--- config.mk ---
export PLATFORM = ihp-sg13g2
export DESIGN_NAME = uart_tx_param
export DESIGN_NICKNAME = d
export VERILOG_FILES = /design/src/rtl/uart_tx_param.sv
export SDC_FILE = /design/constraint.sdc
export NUM_CORES = 1
export LEC_CHECK = 0
export ABC_CLOCK_PERIOD_IN_PS = 1600
export BUFFER_PORTS_ARGS = -buffer_cell sg13g2_buf_4
export CORE_MARGIN = 20
export CORE_UTILIZATION = 61
export DETAILED_ROUTE_END_ITERATION = 12
export PLACE_DENSITY = 0.83
export SYNTH_ARGS = -nofsm -noshare
export SYNTH_HDL_FRONTEND = slang
export SYNTH_SLANG_ARGS = --single-unit
--- constraint.sdc ---
create_clock -name clk -period 1.6 [get_ports clk]
set_input_delay 0.16 -clock clk [delete_from_list [all_inputs] [get_ports clk]]
set_output_delay 0.16 -clock clk [all_outputs]
set_load 0.02 [all_outputs]
--- src/rtl/uart_tx_param.sv ---
// Parameterised UART transmitter.
// Frames are start bit, DATA_BITS payload bits sent LSB first, an optional
// parity bit, and STOP_BITS stop bits. Every bit lasts CLK_FREQ/BAUD clocks.
// All outputs are registered. Reset is synchronous and active high.
module uart_tx_param #(
    parameter int CLK_FREQ  = 100_000_000,
    parameter int BAUD      = 9600,
    parameter int DATA_BITS = 8,
    parameter int PARITY    = 0,
    parameter int STOP_BITS = 1
) (
    input  logic                 clk,
    input  logic                 rst,
    input  logic                 valid,
    input  logic [DATA_BITS-1:0] data,
    output logic                 ready,
    output logic                 busy,
    output logic                 dout
);

    localparam int BAUD_DIV = CLK_FREQ / BAUD;
    localparam int CNT_W    = ($clog2(BAUD_DIV) < 1) ? 1 : $clog2(BAUD_DIV);

    localparam logic [CNT_W-1:0] CNT_LAST  = CNT_W'(BAUD_DIV - 1);
    localparam logic [3:0]       DATA_LAST = 4'(DATA_BITS - 1);
    localparam logic [3:0]       STOP_LAST = 4'(STOP_BITS - 1);
    localparam logic             ODD_PAR   = (PARITY == 1);

    // Reject unusable configurations at elaboration time.
    generate
        if (BAUD_DIV < 2 || DATA_BITS < 5 || DATA_BITS > 9 ||
            PARITY < 0 || PARITY > 2 || STOP_BITS < 1 || STOP_BITS > 2) begin : g_param_check
            $error("uart_tx_param: illegal parameter set");
        end
    endgenerate

    typedef enum logic [2:0] {
        IDLE,
        START,
        DATA,
        PAR,
        STOP
    } state_t;

    state_t               state;
    logic [CNT_W-1:0]     baud_cnt;
    logic [3:0]           bit_idx;
    logic [DATA_BITS-1:0] shreg;
    logic                 par_bit;

    // Frame sequencer: accepts a word in IDLE and walks it out bit by bit.
    always_ff @(posedge clk) begin
        if (rst) begin
            state    <= IDLE;
            dout     <= 1'b1;
            ready    <= 1'b1;
            busy     <= 1'b0;
            baud_cnt <= '0;
            bit_idx  <= '0;
            shreg    <= '0;
            par_bit  <= 1'b0;
        end else begin
            case (state)
                IDLE: begin
                    if (valid && ready) begin
                        shreg    <= data;
                        par_bit  <= (^data) ^ ODD_PAR;
                        baud_cnt <= '0;
                        bit_idx  <= '0;
                        dout     <= 1'b0;
                        ready    <= 1'b0;
                        busy     <= 1'b1;
                        state    <= START;
                    end
                end

                START: begin
                    if (baud_cnt == CNT_LAST) begin
                        baud_cnt <= '0;
                        dout     <= shreg[0];
                        shreg    <= shreg >> 1;
                        state    <= DATA;
                    end else begin
                        baud_cnt <= baud_cnt + CNT_W'(1);
                    end
                end

                DATA: begin
                    if (baud_cnt == CNT_LAST) begin
                        baud_cnt <= '0;
                        if (bit_idx == DATA_LAST) begin
                            bit_idx <= '0;
                            if (PARITY != 0) begin
                                dout  <= par_bit;
                                state <= PAR;
                            end else begin
                                dout  <= 1'b1;
                                state <= STOP;
                            end
                        end else begin
                            bit_idx <= bit_idx + 4'd1;
                            dout    <= shreg[0];
                            shreg   <= shreg >> 1;
                        end
                    end else begin
                        baud_cnt <= baud_cnt + CNT_W'(1);
                    end
                end

                PAR: begin
                    if (baud_cnt == CNT_LAST) begin
                        baud_cnt <= '0;
                        bit_idx  <= '0;
                        dout     <= 1'b1;
                        state    <= STOP;
                    end else begin
                        baud_cnt <= baud_cnt + CNT_W'(1);
                    end
                end

                STOP: begin
                    if (baud_cnt == CNT_LAST) begin
                        baud_cnt <= '0;
                        if (bit_idx == STOP_LAST) begin
                            bit_idx <= '0;
                            dout    <= 1'b1;
                            ready   <= 1'b1;
                            busy    <= 1'b0;
                            state   <= IDLE;
                        end else begin
                            bit_idx <= bit_idx + 4'd1;
                        end
                    end else begin
                        baud_cnt <= baud_cnt + CNT_W'(1);
                    end
                end

                default: begin
                    state <= IDLE;
                    dout  <= 1'b1;
                    ready <= 1'b1;
                    busy  <= 1'b0;
                end
            endcase
        end
    end

endmodule
# After elaboration in Yosys (flattened, before gate mapping)
# Index checks and enable logic that the tools add are counted.
[word_totals]
inputBits = 11
elab_cells = 74
reg_bits = 32
out_inout_bits = 3
[classes]
n_mux = 36
add_sub_neg = 2
eq_ne = 14
n_bitwise = 1
n_reduce_logical = 14
[ops]
columns = ["operator", "n"]
rows = [
  ["$mux W8", 4],
  ["$mux W14", 2],
  ["$pmux W14 S2", 1],
  ["$mux W4", 6],
  ["$pmux W8 S3", 1],
  ["$mux W3", 7],
  ["$ne A2 B2 Y1 const B", 8],
  ["$pmux W4 S4", 1],
  ["$pmux W3 S5", 1],
  ["$add A14 B1 Y14 const B", 1],
  ["$eq A14 B14 Y1 const B", 1],
  ["$mux W1", 10],
  ["$reduce_and A5 Y1", 2],
  ["$reduce_and A7 Y1", 1],
  ["$eq A3 B2 Y1 const B", 2],
  ["$pmux W1 S3", 2],
  ["$reduce_and A6 Y1", 1],
  ["$pmux W1 S5", 1],
  ["$add A4 B1 Y4 const B", 1],
  ["$eq A4 B3 Y1 const B", 1],
  ["$logic_not A4 Y1", 1],
  ["$reduce_and A4 Y1", 1],
  ["$reduce_bool A4 Y1", 1],
  ["$reduce_or A4 Y1", 1],
  ["other kinds (9)", 9],
]

# Depth between registers and ports, before layout
# Gate-level depths: netlist of run 1.
[logic_depth]
ltp_word = 4
ltp_mapped = 8
depth_no_buf = 5

# Worst setup path after synthesis of run 1
# No wires, ideal clock.
[synth_path]
path_kind = "flip-flop to flip-flop"
start = "reg baud_cnt[2]"
end = "reg dout"
stages_incl_launch_ff = 7
setup_ns = 0.125
t_arrival_ns = 0.985
setup_slack_ns = 0.490
t_required_ns = 1.475
path_buffers = 1
synth_period_minus_slack_ns = 1.110
cell_sequence = "dfrbpq_1 and4_1 and4_2 buf_8 nand3_1 a221oi_1 nor3_1"
[synth_between]
elab_chain_cells = 3
word_cells_on_any_way = 6
classes_between = "eq/ne: 5; reduce/logical: 1"
[synth_rtl]
columns = ["element", "line", "source"]
rows = [
  ["start, declared", "46", "logic [CNT_W-1:0] baud_cnt;"],
  ["start signal, assigned", "84", "baud_cnt <= baud_cnt + CNT_W'(1);"],
  ["start signal, assigned", "106", "baud_cnt <= baud_cnt + CNT_W'(1);"],
  ["start signal, assigned", "117", "baud_cnt <= baud_cnt + CNT_W'(1);"],
  ["$eq A14 B14 Y1 (*)", "-", ""],
  ["$ne A2 B2 Y1 (no source line)", "-", ""],
  ["$reduce_and A6 Y1 (no source line) (*)", "-", ""],
  ["end signal, assigned", "80", "dout <= shreg[0];"],
  ["end signal, assigned", "94", "dout <= par_bit;"],
  ["end signal, assigned", "102", "dout <= shreg[0];"],
  ["end, declared", "18", "output logic dout"],
]
# Every way passes the cells marked *; elsewhere a longest branch is shown, timed or not.
# A chain may end at the register's enable or synchronous reset.

# Final worst setup path of run 1
[layout_path]
start = "reg state[0]"
end = "reg shreg[1]"
[layout_between]
elab_chain_cells = 3
word_cells_on_any_way = 10
classes_between = "eq/ne: 6; mux: 1; reduce/logical: 3"
[layout_rtl]
columns = ["element", "line", "source"]
rows = [
  ["start, declared", "45", "state_t state;"],
  ["start signal, assigned", "54", "state <= IDLE;"],
  ["start signal, assigned", "73", "state <= START;"],
  ["start signal, assigned", "82", "state <= DATA;"],
  ["$eq A3 B2 Y1 (tied with other cells)", "63", "case (state)"],
  ["$ne A2 B2 Y1 (no source line) / $reduce_bool A3 Y1 (equally long branches)", "-", ""],
  ["$reduce_and A5 Y1 (no source line)", "-", ""],
  ["end signal, assigned", "66", "shreg <= data;"],
  ["end signal, assigned", "81", "shreg <= shreg >> 1;"],
  ["end signal, assigned", "103", "shreg <= shreg >> 1;"],
  ["end, declared", "48", "logic [DATA_BITS-1:0] shreg;"],
]
# Several ways; a longest one is shown, not always the timed one.

==> results of run 1 <==
==> flip-flops by register name, indices dropped and copies added, names as in the netlist <==
name and count:
baud_cnt 14, bit_idx 4, busy 1, dout 1, ready 1, shreg 8
state 3
==> cells in the final DEF (no fill, tap or decap), types with 3 or more instances in the layout <==
master | Yosys | routed
a21o_1 | 6 | 6
a21oi_1 | 27 | 27
a221oi_1 | 5 | 5
and2_1 | 3 | 3
and4_1 | 5 | 5
buf_1 | 5 | 13
buf_4 | 3 | 22
dfrbpq_1 | 32 | 32
inv_1 | 12 | 12
mux2_1 | 8 | 8
nand2_1 | 11 | 11
nand3_1 | 13 | 13
nand4_1 | 8 | 8
nor2_1 | 18 | 18
nor2b_1 | 6 | 6
nor3_1 | 27 | 27
o21ai_1 | 18 | 18
or4_1 | 3 | 3
tiehi | 1 | 32
xnor2_1 | 3 | 3
xor2_1 | 4 | 4
==> path summary, 6_finish.rpt <==
check             start  slack, ps         end  depth (start not counted)
max reg2reg    state[0]        220    shreg[1]                          7
min reg2reg  bit_idx[3]        300  bit_idx[3]                          2
max            state[0]        220    shreg[1]                          7
min                 rst        100  bit_idx[0]                          2
==> per-layer routing <==
metal,global-route usage,up-vias,share of wire
Metal1,-,990,-
Metal5,0,-,0.0049
Metal2,0.184,849,0.53
Metal4,0.00204,4,0.055
Metal3,0.0938,65,0.41
==> cell families after synthesis <==
logic type,after synthesis,share of synthesized area
AOI/OAI and AO/OA,60,0.161
and+or+nand+nor,111,0.283
other,1,0.00192
xor gates and xnor gates,7,0.0269
muxes,8,0.0384
buffers and inverters,27,0.0743
DFF,32,0.414
==> metrics by stage <==
stage / total power, W / hold WS, ps / instances
final: 0.00183 / 96.7 / 297
after global routing: 0.00191 / 69.8 / 297
after CTS: 0.00184 / 83.8 / 297
after detailed placement: 0.00144 / 291 / 288
after global placement: 0.00144 / 279 / 288
after floorplan: 0.00139 / 266 / 277
==> report_power, final <==
part           total [W]  internal (W)  switching [W]
registers        0.00117       0.00114      0.0000247
clock network   0.000389      0.000205       0.000184
logic           0.000272      0.000112       0.000160
total            0.00183       0.00146       0.000369
==> area by class of cell <==
| class | instances | area share |
|---|---|---|
| Clock buffer | 9 | 0.0311 |
| Inverter | 12 | 0.0155 |
| Multi-Input combinational cell | 186 | 0.458 |
| Sequential cell | 32 | 0.373 |
| Tie cell | 32 | 0.0552 |
| Timing Repair Buffer | 26 | 0.0673 |
==> critical path, cell delays in order, from the launching register on <==
cell      delay, ps
dfrbpq_1        240
buf_1           140
xor2_1          120
nand2_1         200
buf_1           190
a21o_1          210
a21oi_1         110
nor3_1           60
==> synthesized netlist by cell type, types with 2 or more instances <==
| cell type | count |
|---|---|
| nand2b_1 | 2 |
| o21ai_1 | 18 |
| or2_1 | 2 |
| nor4_2 | 2 |
| buf_1 | 5 |
| a22oi_1 | 2 |
| dfrbpq_1 | 32 |
| nand3b_1 | 2 |
| nand3_1 | 13 |
| mux2_1 | 8 |
| inv_1 | 12 |
| nor4_1 | 2 |
| buf_8 | 5 |
| and2_1 | 3 |
| and4_1 | 5 |
| nor3_1 | 27 |
| or4_1 | 3 |
| and3_1 | 2 |
| nor2b_1 | 6 |
| a221oi_1 | 5 |
| nand2_1 | 11 |
| buf_2 | 2 |
| xor2_1 | 4 |
| nor2_1 | 18 |
| a21o_1 | 6 |
| a21oi_1 | 27 |
| nand4_1 | 8 |
| xnor2_1 | 3 |
| buf_4 | 3 |
==> results.sh, run 1 <==
export IMPL_status="completed"
export IMPL_clock_sinks=32
export IMPL_pre_cts_ws_ps=242
export IMPL_path_max_fanout=7
export IMPL_drive_gt1_frac=0.101
export IMPL_vdd_drop_max_mv=4.37
export IMPL_max_clock_freq_mhz=724
export IMPL_port_buffers=13
export IMPL_drv_fanout=0
export IMPL_dr_wl_metal3_mm=2.66
export IMPL_required_ps=1700
export IMPL_final_area_um2=4210
export IMPL_synth_seq_cells=32
export IMPL_cap_violations=0
export IMPL_area_growth_pct=11.2
export IMPL_avgRoutedWirePerCell_um=22.1
export IMPL_synth_top_area_frac=0.414
export IMPL_synth_ff_type="dfrbpq_1"
export IMPL_setup_slack_ps=218
export IMPL_setup_violations=0
export IMPL_diodes=0
export IMPL_cts_hold_buf=0
export IMPL_dp_hpwl_mm=4.90
export IMPL_critical_path_class="reg -> reg"
export IMPL_gr_total_overflow=0
export IMPL_num_vias=1908
export IMPL_slew_headroom=0.873
export IMPL_wl_metal4_um=364
export IMPL_grt_pass1_vias=1786
export IMPL_powerDensity_nw_per_um2=435
export IMPL_io_pins=14
export IMPL_cp_arrival_ps=1480
export IMPL_htree_levels=3
export IMPL_initial_core_util=0.640
export IMPL_cts_tree="built"
export IMPL_syn_area_um2=3780
export IMPL_multi_input_area_um2=1930
export IMPL_metal2_length_mm=3.50
export IMPL_grt_pass1_wl_mm=10.5
export IMPL_nFillCells=295
export IMPL_nets=310
export IMPL_clk_pin_slew_ps=40
export IMPL_hold_viol=0
export IMPL_place_area_um2=4080
export IMPL_cp_end_kind="flop"
export IMPL_area_sequential_um2=1570
export IMPL_cts_path_max_buffers=2
export IMPL_synth_top_cell_by_area="dfrbpq_1"
export IMPL_clk_latency_ps=220
export IMPL_post_route_min_period_ps=1380
export IMPL_first_pass_iters=4
export IMPL_min_path_type="in -> reg"
export IMPL_syn_inst=246
export IMPL_worst_slew_pin_slew_ps=318
export IMPL_post_cts_resized=0
export IMPL_cts_root_buf="buf_4"
export IMPL_yosys_top_cells_area="dfrbpq_1 41%, a21oi_1 6.5%, nor3_1 6.5%"
export IMPL_drt_iter0_markers=88
export IMPL_yosysWarnings=1
export IMPL_cts_buffers=9
export IMPL_rsz0062_at_grt="false"
export IMPL_wirelength_mm=6.56
export IMPL_grt_util_all_layers=0.0669
export IMPL_antenna_left=0
export IMPL_vias_per_cell=6.42
export IMPL_antenna_found_initial=0
export IMPL_gp_congestion=0.484
export IMPL_grt_start_max_net_pins=9
export IMPL_die_h_um=119
export IMPL_critPathLaunchType="flop"
export IMPL_p_leak_nw=124
export IMPL_post_cts_setup_buffers=0
export IMPL_ys_seq_area_frac=0.414
export IMPL_tapCellCount=0
export IMPL_die_width_um=119
export IMPL_finClkSkew_ps=4.94
export IMPL_die_area_um2=14100
export IMPL_post_route_period_util=0.864
export IMPL_syn_avg_cell_area_um2=15.4
export IMPL_drc_errors=0
export IMPL_setup_tns_ps=0
export IMPL_design_core_area_um2=5910
export IMPL_synth_cell_types=37
export IMPL_slew_viol_final=0
export IMPL_rows=20
export IMPL_postLayoutCoreUtil=0.711
Power figures use the tool's default switching activity.
==> run 2: changes to the inputs <==
Settings changed: SETUP_SLACK_MARGIN set to 0.4.
==> run 2 against run 1 <==
  * Clock power rose by 1%
  * Utilization is 7.2 points higher
  * Clock skew about the same
  * Sequential power about the same
  * Total power grew 3.9%
  * Sequential share of layout area decreased by 3.0 points
  * Global-route usage grew 0.16 points
  * Die area unchanged
  * Count of clock-buffer cells in the layout stayed put
  * Critical path type unchanged
==> results.sh, run 2 (synthesis gave the netlist of run 1 again) <==
export IMPL_die_h_um=119
export IMPL_vdd_drop_max_mv=6.45
export IMPL_largest_reg_flops=14
export IMPL_vias_per_cell=6.39
export IMPL_dr_wl_metal3_mm=2.93
export IMPL_cp_arrival_ps=1300
export IMPL_hold_viol=0
export IMPL_post_route_period_util=0.754
export IMPL_p_total_w=0.00190
export IMPL_drv_fanout=0
export IMPL_setup_violations=0
export IMPL_cts_buffers=9
export IMPL_die_area_um2=14100
export IMPL_critPathLaunchType="flop"
export IMPL_swShare=0.213
export IMPL_cts_path_max_buffers=2
export IMPL_drt_iter0_markers=180
export IMPL_setup_slack_ps=393
export IMPL_wirelength_mm=7.56
export IMPL_cts_root_buf="buf_4"
export IMPL_layout_common_cells="32 x tiehi, 31 x buf_1, 26 x buf_4"
export IMPL_grt_start_max_net_pins=9
export IMPL_path_max_fanout=8
export IMPL_finClkSkew_ps=4.60
export IMPL_setup_tns_ps=0
export IMPL_placedCellCount=288
export IMPL_top_layer="Metal5"
export IMPL_metal2_length_mm=4.09
export IMPL_io_pins=14
export IMPL_crit_slowest_cell="and4_2"
export IMPL_wl_metal4_um=525
export IMPL_tapCellCount=0
export IMPL_p_switching_w=0.000404
export IMPL_slew_viol_final=0
export IMPL_design_core_area_um2=5910
export IMPL_worst_slew_pin_slew_ps=232
export IMPL_first_pass_iters=4
export IMPL_grt_pass1_wl_mm=10.8
export IMPL_antenna_found_initial=0
export IMPL_final_area_um2=4630
export IMPL_clk_latency_ps=220
export IMPL_status="completed"
export IMPL_internal_power_w=0.00150
export IMPL_pre_cts_ws_ps=242
export IMPL_p_leak_nw=109
export IMPL_port_buffers=13
export IMPL_area_growth_pct=22.4
export IMPL_slew_headroom=0.907
export IMPL_reg_top3="baud_cnt: 14 flops, shreg: 8 flops, bit_idx: 4 flops"
export IMPL_powerDensity_nw_per_um2=410
export IMPL_cts_tree="built"
export IMPL_grt_util_all_layers=0.0685
export IMPL_dp_hpwl_mm=4.90
export IMPL_gp_congestion=0.484
export IMPL_power_frac_clock=0.207
export IMPL_place_area_um2=4080
export IMPL_drc_errors=0
export IMPL_initial_core_util=0.640
export IMPL_gr_total_overflow=0
export IMPL_max_clock_freq_mhz=829
export IMPL_clock_sinks=32
export IMPL_post_route_min_period_ps=1210
export IMPL_grt_pass1_vias=1828
export IMPL_nets=340
export IMPL_pwr_share_comb=0.176
export IMPL_largest_register="baud_cnt"
export IMPL_num_vias=2090
export IMPL_avgRoutedWirePerCell_um=23.1
export IMPL_critPathTopFamily="simple AND/OR/NAND/NOR gates"
export IMPL_final_common_cell="tiehi"
export IMPL_cts_hold_buf=0
export IMPL_required_ps=1700
export IMPL_crit_chain="and4_1 > and4_2 > buf_8 > a21oi_2 > o21ai_1 > a21oi_1"
export IMPL_drive_gt1_frac=0.235
export IMPL_slowest_delay_ps=220
export IMPL_worst_path_buf_inv=1
export IMPL_rsz0062_at_grt="true"
export IMPL_htree_levels=3
export IMPL_instances_no_fill=327
export IMPL_cap_violations=0
export IMPL_critical_path_class="reg -> reg"
export IMPL_antenna_left=0
export IMPL_cp_end_kind="flop"
export IMPL_p_seq_frac=0.617
export IMPL_rows=20
export IMPL_die_width_um=119
export IMPL_clk_pin_slew_ps=40
export IMPL_min_path_type="in -> reg"
export IMPL_diodes=0
[run 2: changes by cell type in the layout (fill, tap and decap cells not counted), sizes merged]
cell,delta
buf,+30
[run 2: worst paths after layout]
check               from          to  slack (ps)  depth (start not counted)
min                  rst  bit_idx[0]         100                          2
max          baud_cnt[0]    shreg[7]         390                          6
max reg2reg  baud_cnt[0]    shreg[7]         390                          6
min reg2reg   bit_idx[3]  bit_idx[3]         300                          2
[run 2: repair_timing]
| item | CTS | global route |
|---|---|---|
| resized for setup | 15 | 32 |
| setup buffers | 9 | 21 |
| pin swaps | 5 | 16 |
| endpoints found under the setup margin | 24 | 27 |
[run 2: power by group through the flow]
stage                     sequential [W]  combinational [W]  clock (W)
after CTS                        0.00117           0.000282   0.000402
final                            0.00117           0.000334   0.000394
after floorplan                  0.00118           0.000211          0
after global routing             0.00117           0.000363   0.000439
after detailed placement         0.00118           0.000264          0
after global placement           0.00118           0.000259          0
[run 2: per-layer routing]
layer | up-vias | track usage
Metal3 | 104 | 0.0954
Metal5 | - | 0
Metal1 | 1048 | -
Metal4 | 3 | 0.00204
Metal2 | 935 | 0.189
[run 2: layout make-up]
type | instances | area, um^2
multi-input cells | 186 | 2040
repair buffers | 56 | 573
flip-flops and latches | 32 | 1590
clock buffers | 9 | 131
tie cells | 32 | 232
fillers | 247 | 1280
inverters | 12 | 67.1
[run 2: stage by stage]
| step | hold WS, ps | util |
|---|---|---|
| after floorplan | 266 | - |
| after global placement | 279 | 0.689 |
| after detailed placement | 291 | 0.689 |
| after CTS | 83.7 | 0.732 |
| after global routing | 67.6 | 0.783 |
| final | 96.8 | 0.783 |
==> run 3: changes to the inputs <==
Settings changed: ABC_CLOCK_PERIOD_IN_PS 1600 to 1130.
Clock period 1.6 ns to 1.13 ns, I/O delays scaled along.
==> run 3 against run 2 <==
  * The run now ends with setup timing unresolved
  * Utilization rose by 9.8 points
  * First-iteration DRC count rose by 24%
  * Sequential cell count did not move
  * Total power rose by 57%
  * Count of clock-buffer cells in the layout rose by 7
  * Worst hold slack got worse by 41 ps
  * Clock power rose by 70%
  * Critical path type unchanged
  * Critical endpoint is now baud_cnt[13]
==> results.sh, run 3 (synthesis gave the netlist of run 1 again) <==
export IMPL_drive_gt1_frac=0.296
export IMPL_wl_metal4_mm=1.10
export IMPL_gr_total_overflow=0
export IMPL_final_area_um2=5210
export IMPL_critical_path_class="reg -> reg"
export IMPL_place_area_um2=4520
export IMPL_whs_path_depth=2
export IMPL_post_route_period_util=1.10
export IMPL_grt_pass1_wl_mm=14.2
export IMPL_clk_pin_slew_ps=40
export IMPL_num_vias=2464
export IMPL_slew_headroom=0.894
export IMPL_rows=20
export IMPL_grt_util_all_layers=0.0902
export IMPL_grt_start_max_net_pins=9
export IMPL_vias_per_cell=6.64
export IMPL_antenna_left=0
export IMPL_area_growth_pct=37.8
export IMPL_drt_iter0_markers=224
export IMPL_htree_levels=3
export IMPL_nFillCells=179
export IMPL_setup_violations=22
export IMPL_min_path_type="in -> reg"
export IMPL_p_leak_nw=87.2
export IMPL_die_area_um2=14100
export IMPL_final_common_cell="buf_1"
export IMPL_slew_viol_final=0
export IMPL_dr_wl_metal3_mm=4.03
export IMPL_placedCellCount=325
export IMPL_io_pins=14
export IMPL_worst_slew_pin_slew_ps=267
export IMPL_port_buffers=13
export IMPL_layout_common_cells="58 x buf_1, 32 x tiehi, 27 x buf_4"
export IMPL_cp_end_kind="flop"
export IMPL_finClkSkew_ps=8.73
export IMPL_worstHoldStart="rst"
export IMPL_dp_hpwl_mm=5.70
export IMPL_hold_ws_ps=55.6
export IMPL_critPathLaunchType="flop"
export IMPL_drc_errors=0
export IMPL_clock_sinks=32
export IMPL_cp_arrival_ps=1340
export IMPL_antenna_found_initial=0
export IMPL_cts_path_max_buffers=2
export IMPL_powerDensity_nw_per_um2=572
export IMPL_r2r_end="baud_cnt[13]"
export IMPL_wirelength_mm=10.1
export IMPL_tapCellCount=0
export IMPL_metal2_length_mm=5.00
export IMPL_design_core_area_um2=5910
export IMPL_initial_core_util=0.640
export IMPL_r2r_start="baud_cnt[6]"
export IMPL_drv_fanout=0
export IMPL_rrSetupSlack_ps=-120
export IMPL_nets=377
export IMPL_cts_root_buf="buf_4"
export IMPL_cts_buffers=9
export IMPL_vdd_drop_max_mv=8.57
export IMPL_die_width_um=119
export IMPL_grt_pass1_vias=2317
export IMPL_reg2reg_depth=6
export IMPL_whs_endpoint="bit_idx[2]"
export IMPL_status="finished with violations"
export IMPL_cap_violations=0
export IMPL_instances_no_fill=371
export IMPL_post_route_min_period_ps=1250
export IMPL_diodes=0
export IMPL_max_clock_freq_mhz=802
export IMPL_die_h_um=119
export IMPL_clk_latency_ps=230
export IMPL_violations="setup timing"
export IMPL_setup_slack_ps=-117
export IMPL_avgRoutedWirePerCell_um=27.4
export IMPL_cts_tree="built"
export IMPL_required_ps=1230
export IMPL_largest_reg_flops=14
export IMPL_first_pass_iters=4
export IMPL_largest_register="baud_cnt"
export IMPL_gp_congestion=0.480
export IMPL_rsz0062_at_grt="true"
export IMPL_reg_top3="baud_cnt: 14 flops, shreg: 8 flops, bit_idx: 4 flops"
export IMPL_hold_viol=0
export IMPL_path_max_fanout=4
-- run 3: per-stage QoR --
step	utilization	TNS, ps	power (W)	setup WS [ps]
global route	0.882	-2960	0.00307	-185
CTS	0.852	0	0.00286	0.624
global placement	0.764	-3.35	0.00212	-2.17
detailed placement	0.764	-186	0.00214	-95.9
floorplan	-	0	0.00203	60.2
finish	0.882	-1080	0.00298	-117
-- run 3: layout make-up --
| cell class | instances | area (um^2) | area share |
|---|---|---|---|
| Clock buffer | 16 | 181 | 0.0348 |
| Inverter | 12 | 67.1 | 0.0129 |
| Multi-Input combinational cell | 186 | 2160 | 0.414 |
| Sequential cell | 32 | 1590 | 0.304 |
| Tie cell | 32 | 232 | 0.0445 |
| Timing Repair Buffer | 93 | 987 | 0.189 |
-- run 3: how the worst max path moves through the flow --
stage                start            to  depth (start not counted)
2_1_floorplan  baud_cnt[0]    bit_idx[2]                          6
3_3_place_gp   baud_cnt[3]      shreg[5]                          5
3_5_place_dp   baud_cnt[5]      shreg[0]                          5
4_1_cts        baud_cnt[3]    bit_idx[2]                          6
5_1_grt        baud_cnt[0]  baud_cnt[13]                          7
6_report       baud_cnt[6]  baud_cnt[13]                          6
-- run 3: per-layer routing --
layer / part of all wire / global-route usage
Metal3: 0.40 / 0.127
Metal2: 0.49 / 0.241
Metal5: 0.0024 / 0
Metal4: 0.11 / 0.00920
-- run 3: critical path, cell delays in order, from the launching register on --
cell      delay (ps)
dfrbpq_1         250
nand4_1          150
buf_4            120
nor4_2           240
a221oi_1         130
o21ai_1          120
a21oi_1          100
-- run 3: power by group --
part	switching, W	internal (W)
logic	0.000357	0.000297
registers	0.0000401	0.00162
clock network	0.000308	0.000361
-- run 3: repair_timing --
action | CTS | global route
resized for setup | 24 | 24
hold buffers | 0 | 0
pin swaps | 23 | 6
setup buffers | 26 | 4
setup endpoints to repair | 33 | 33
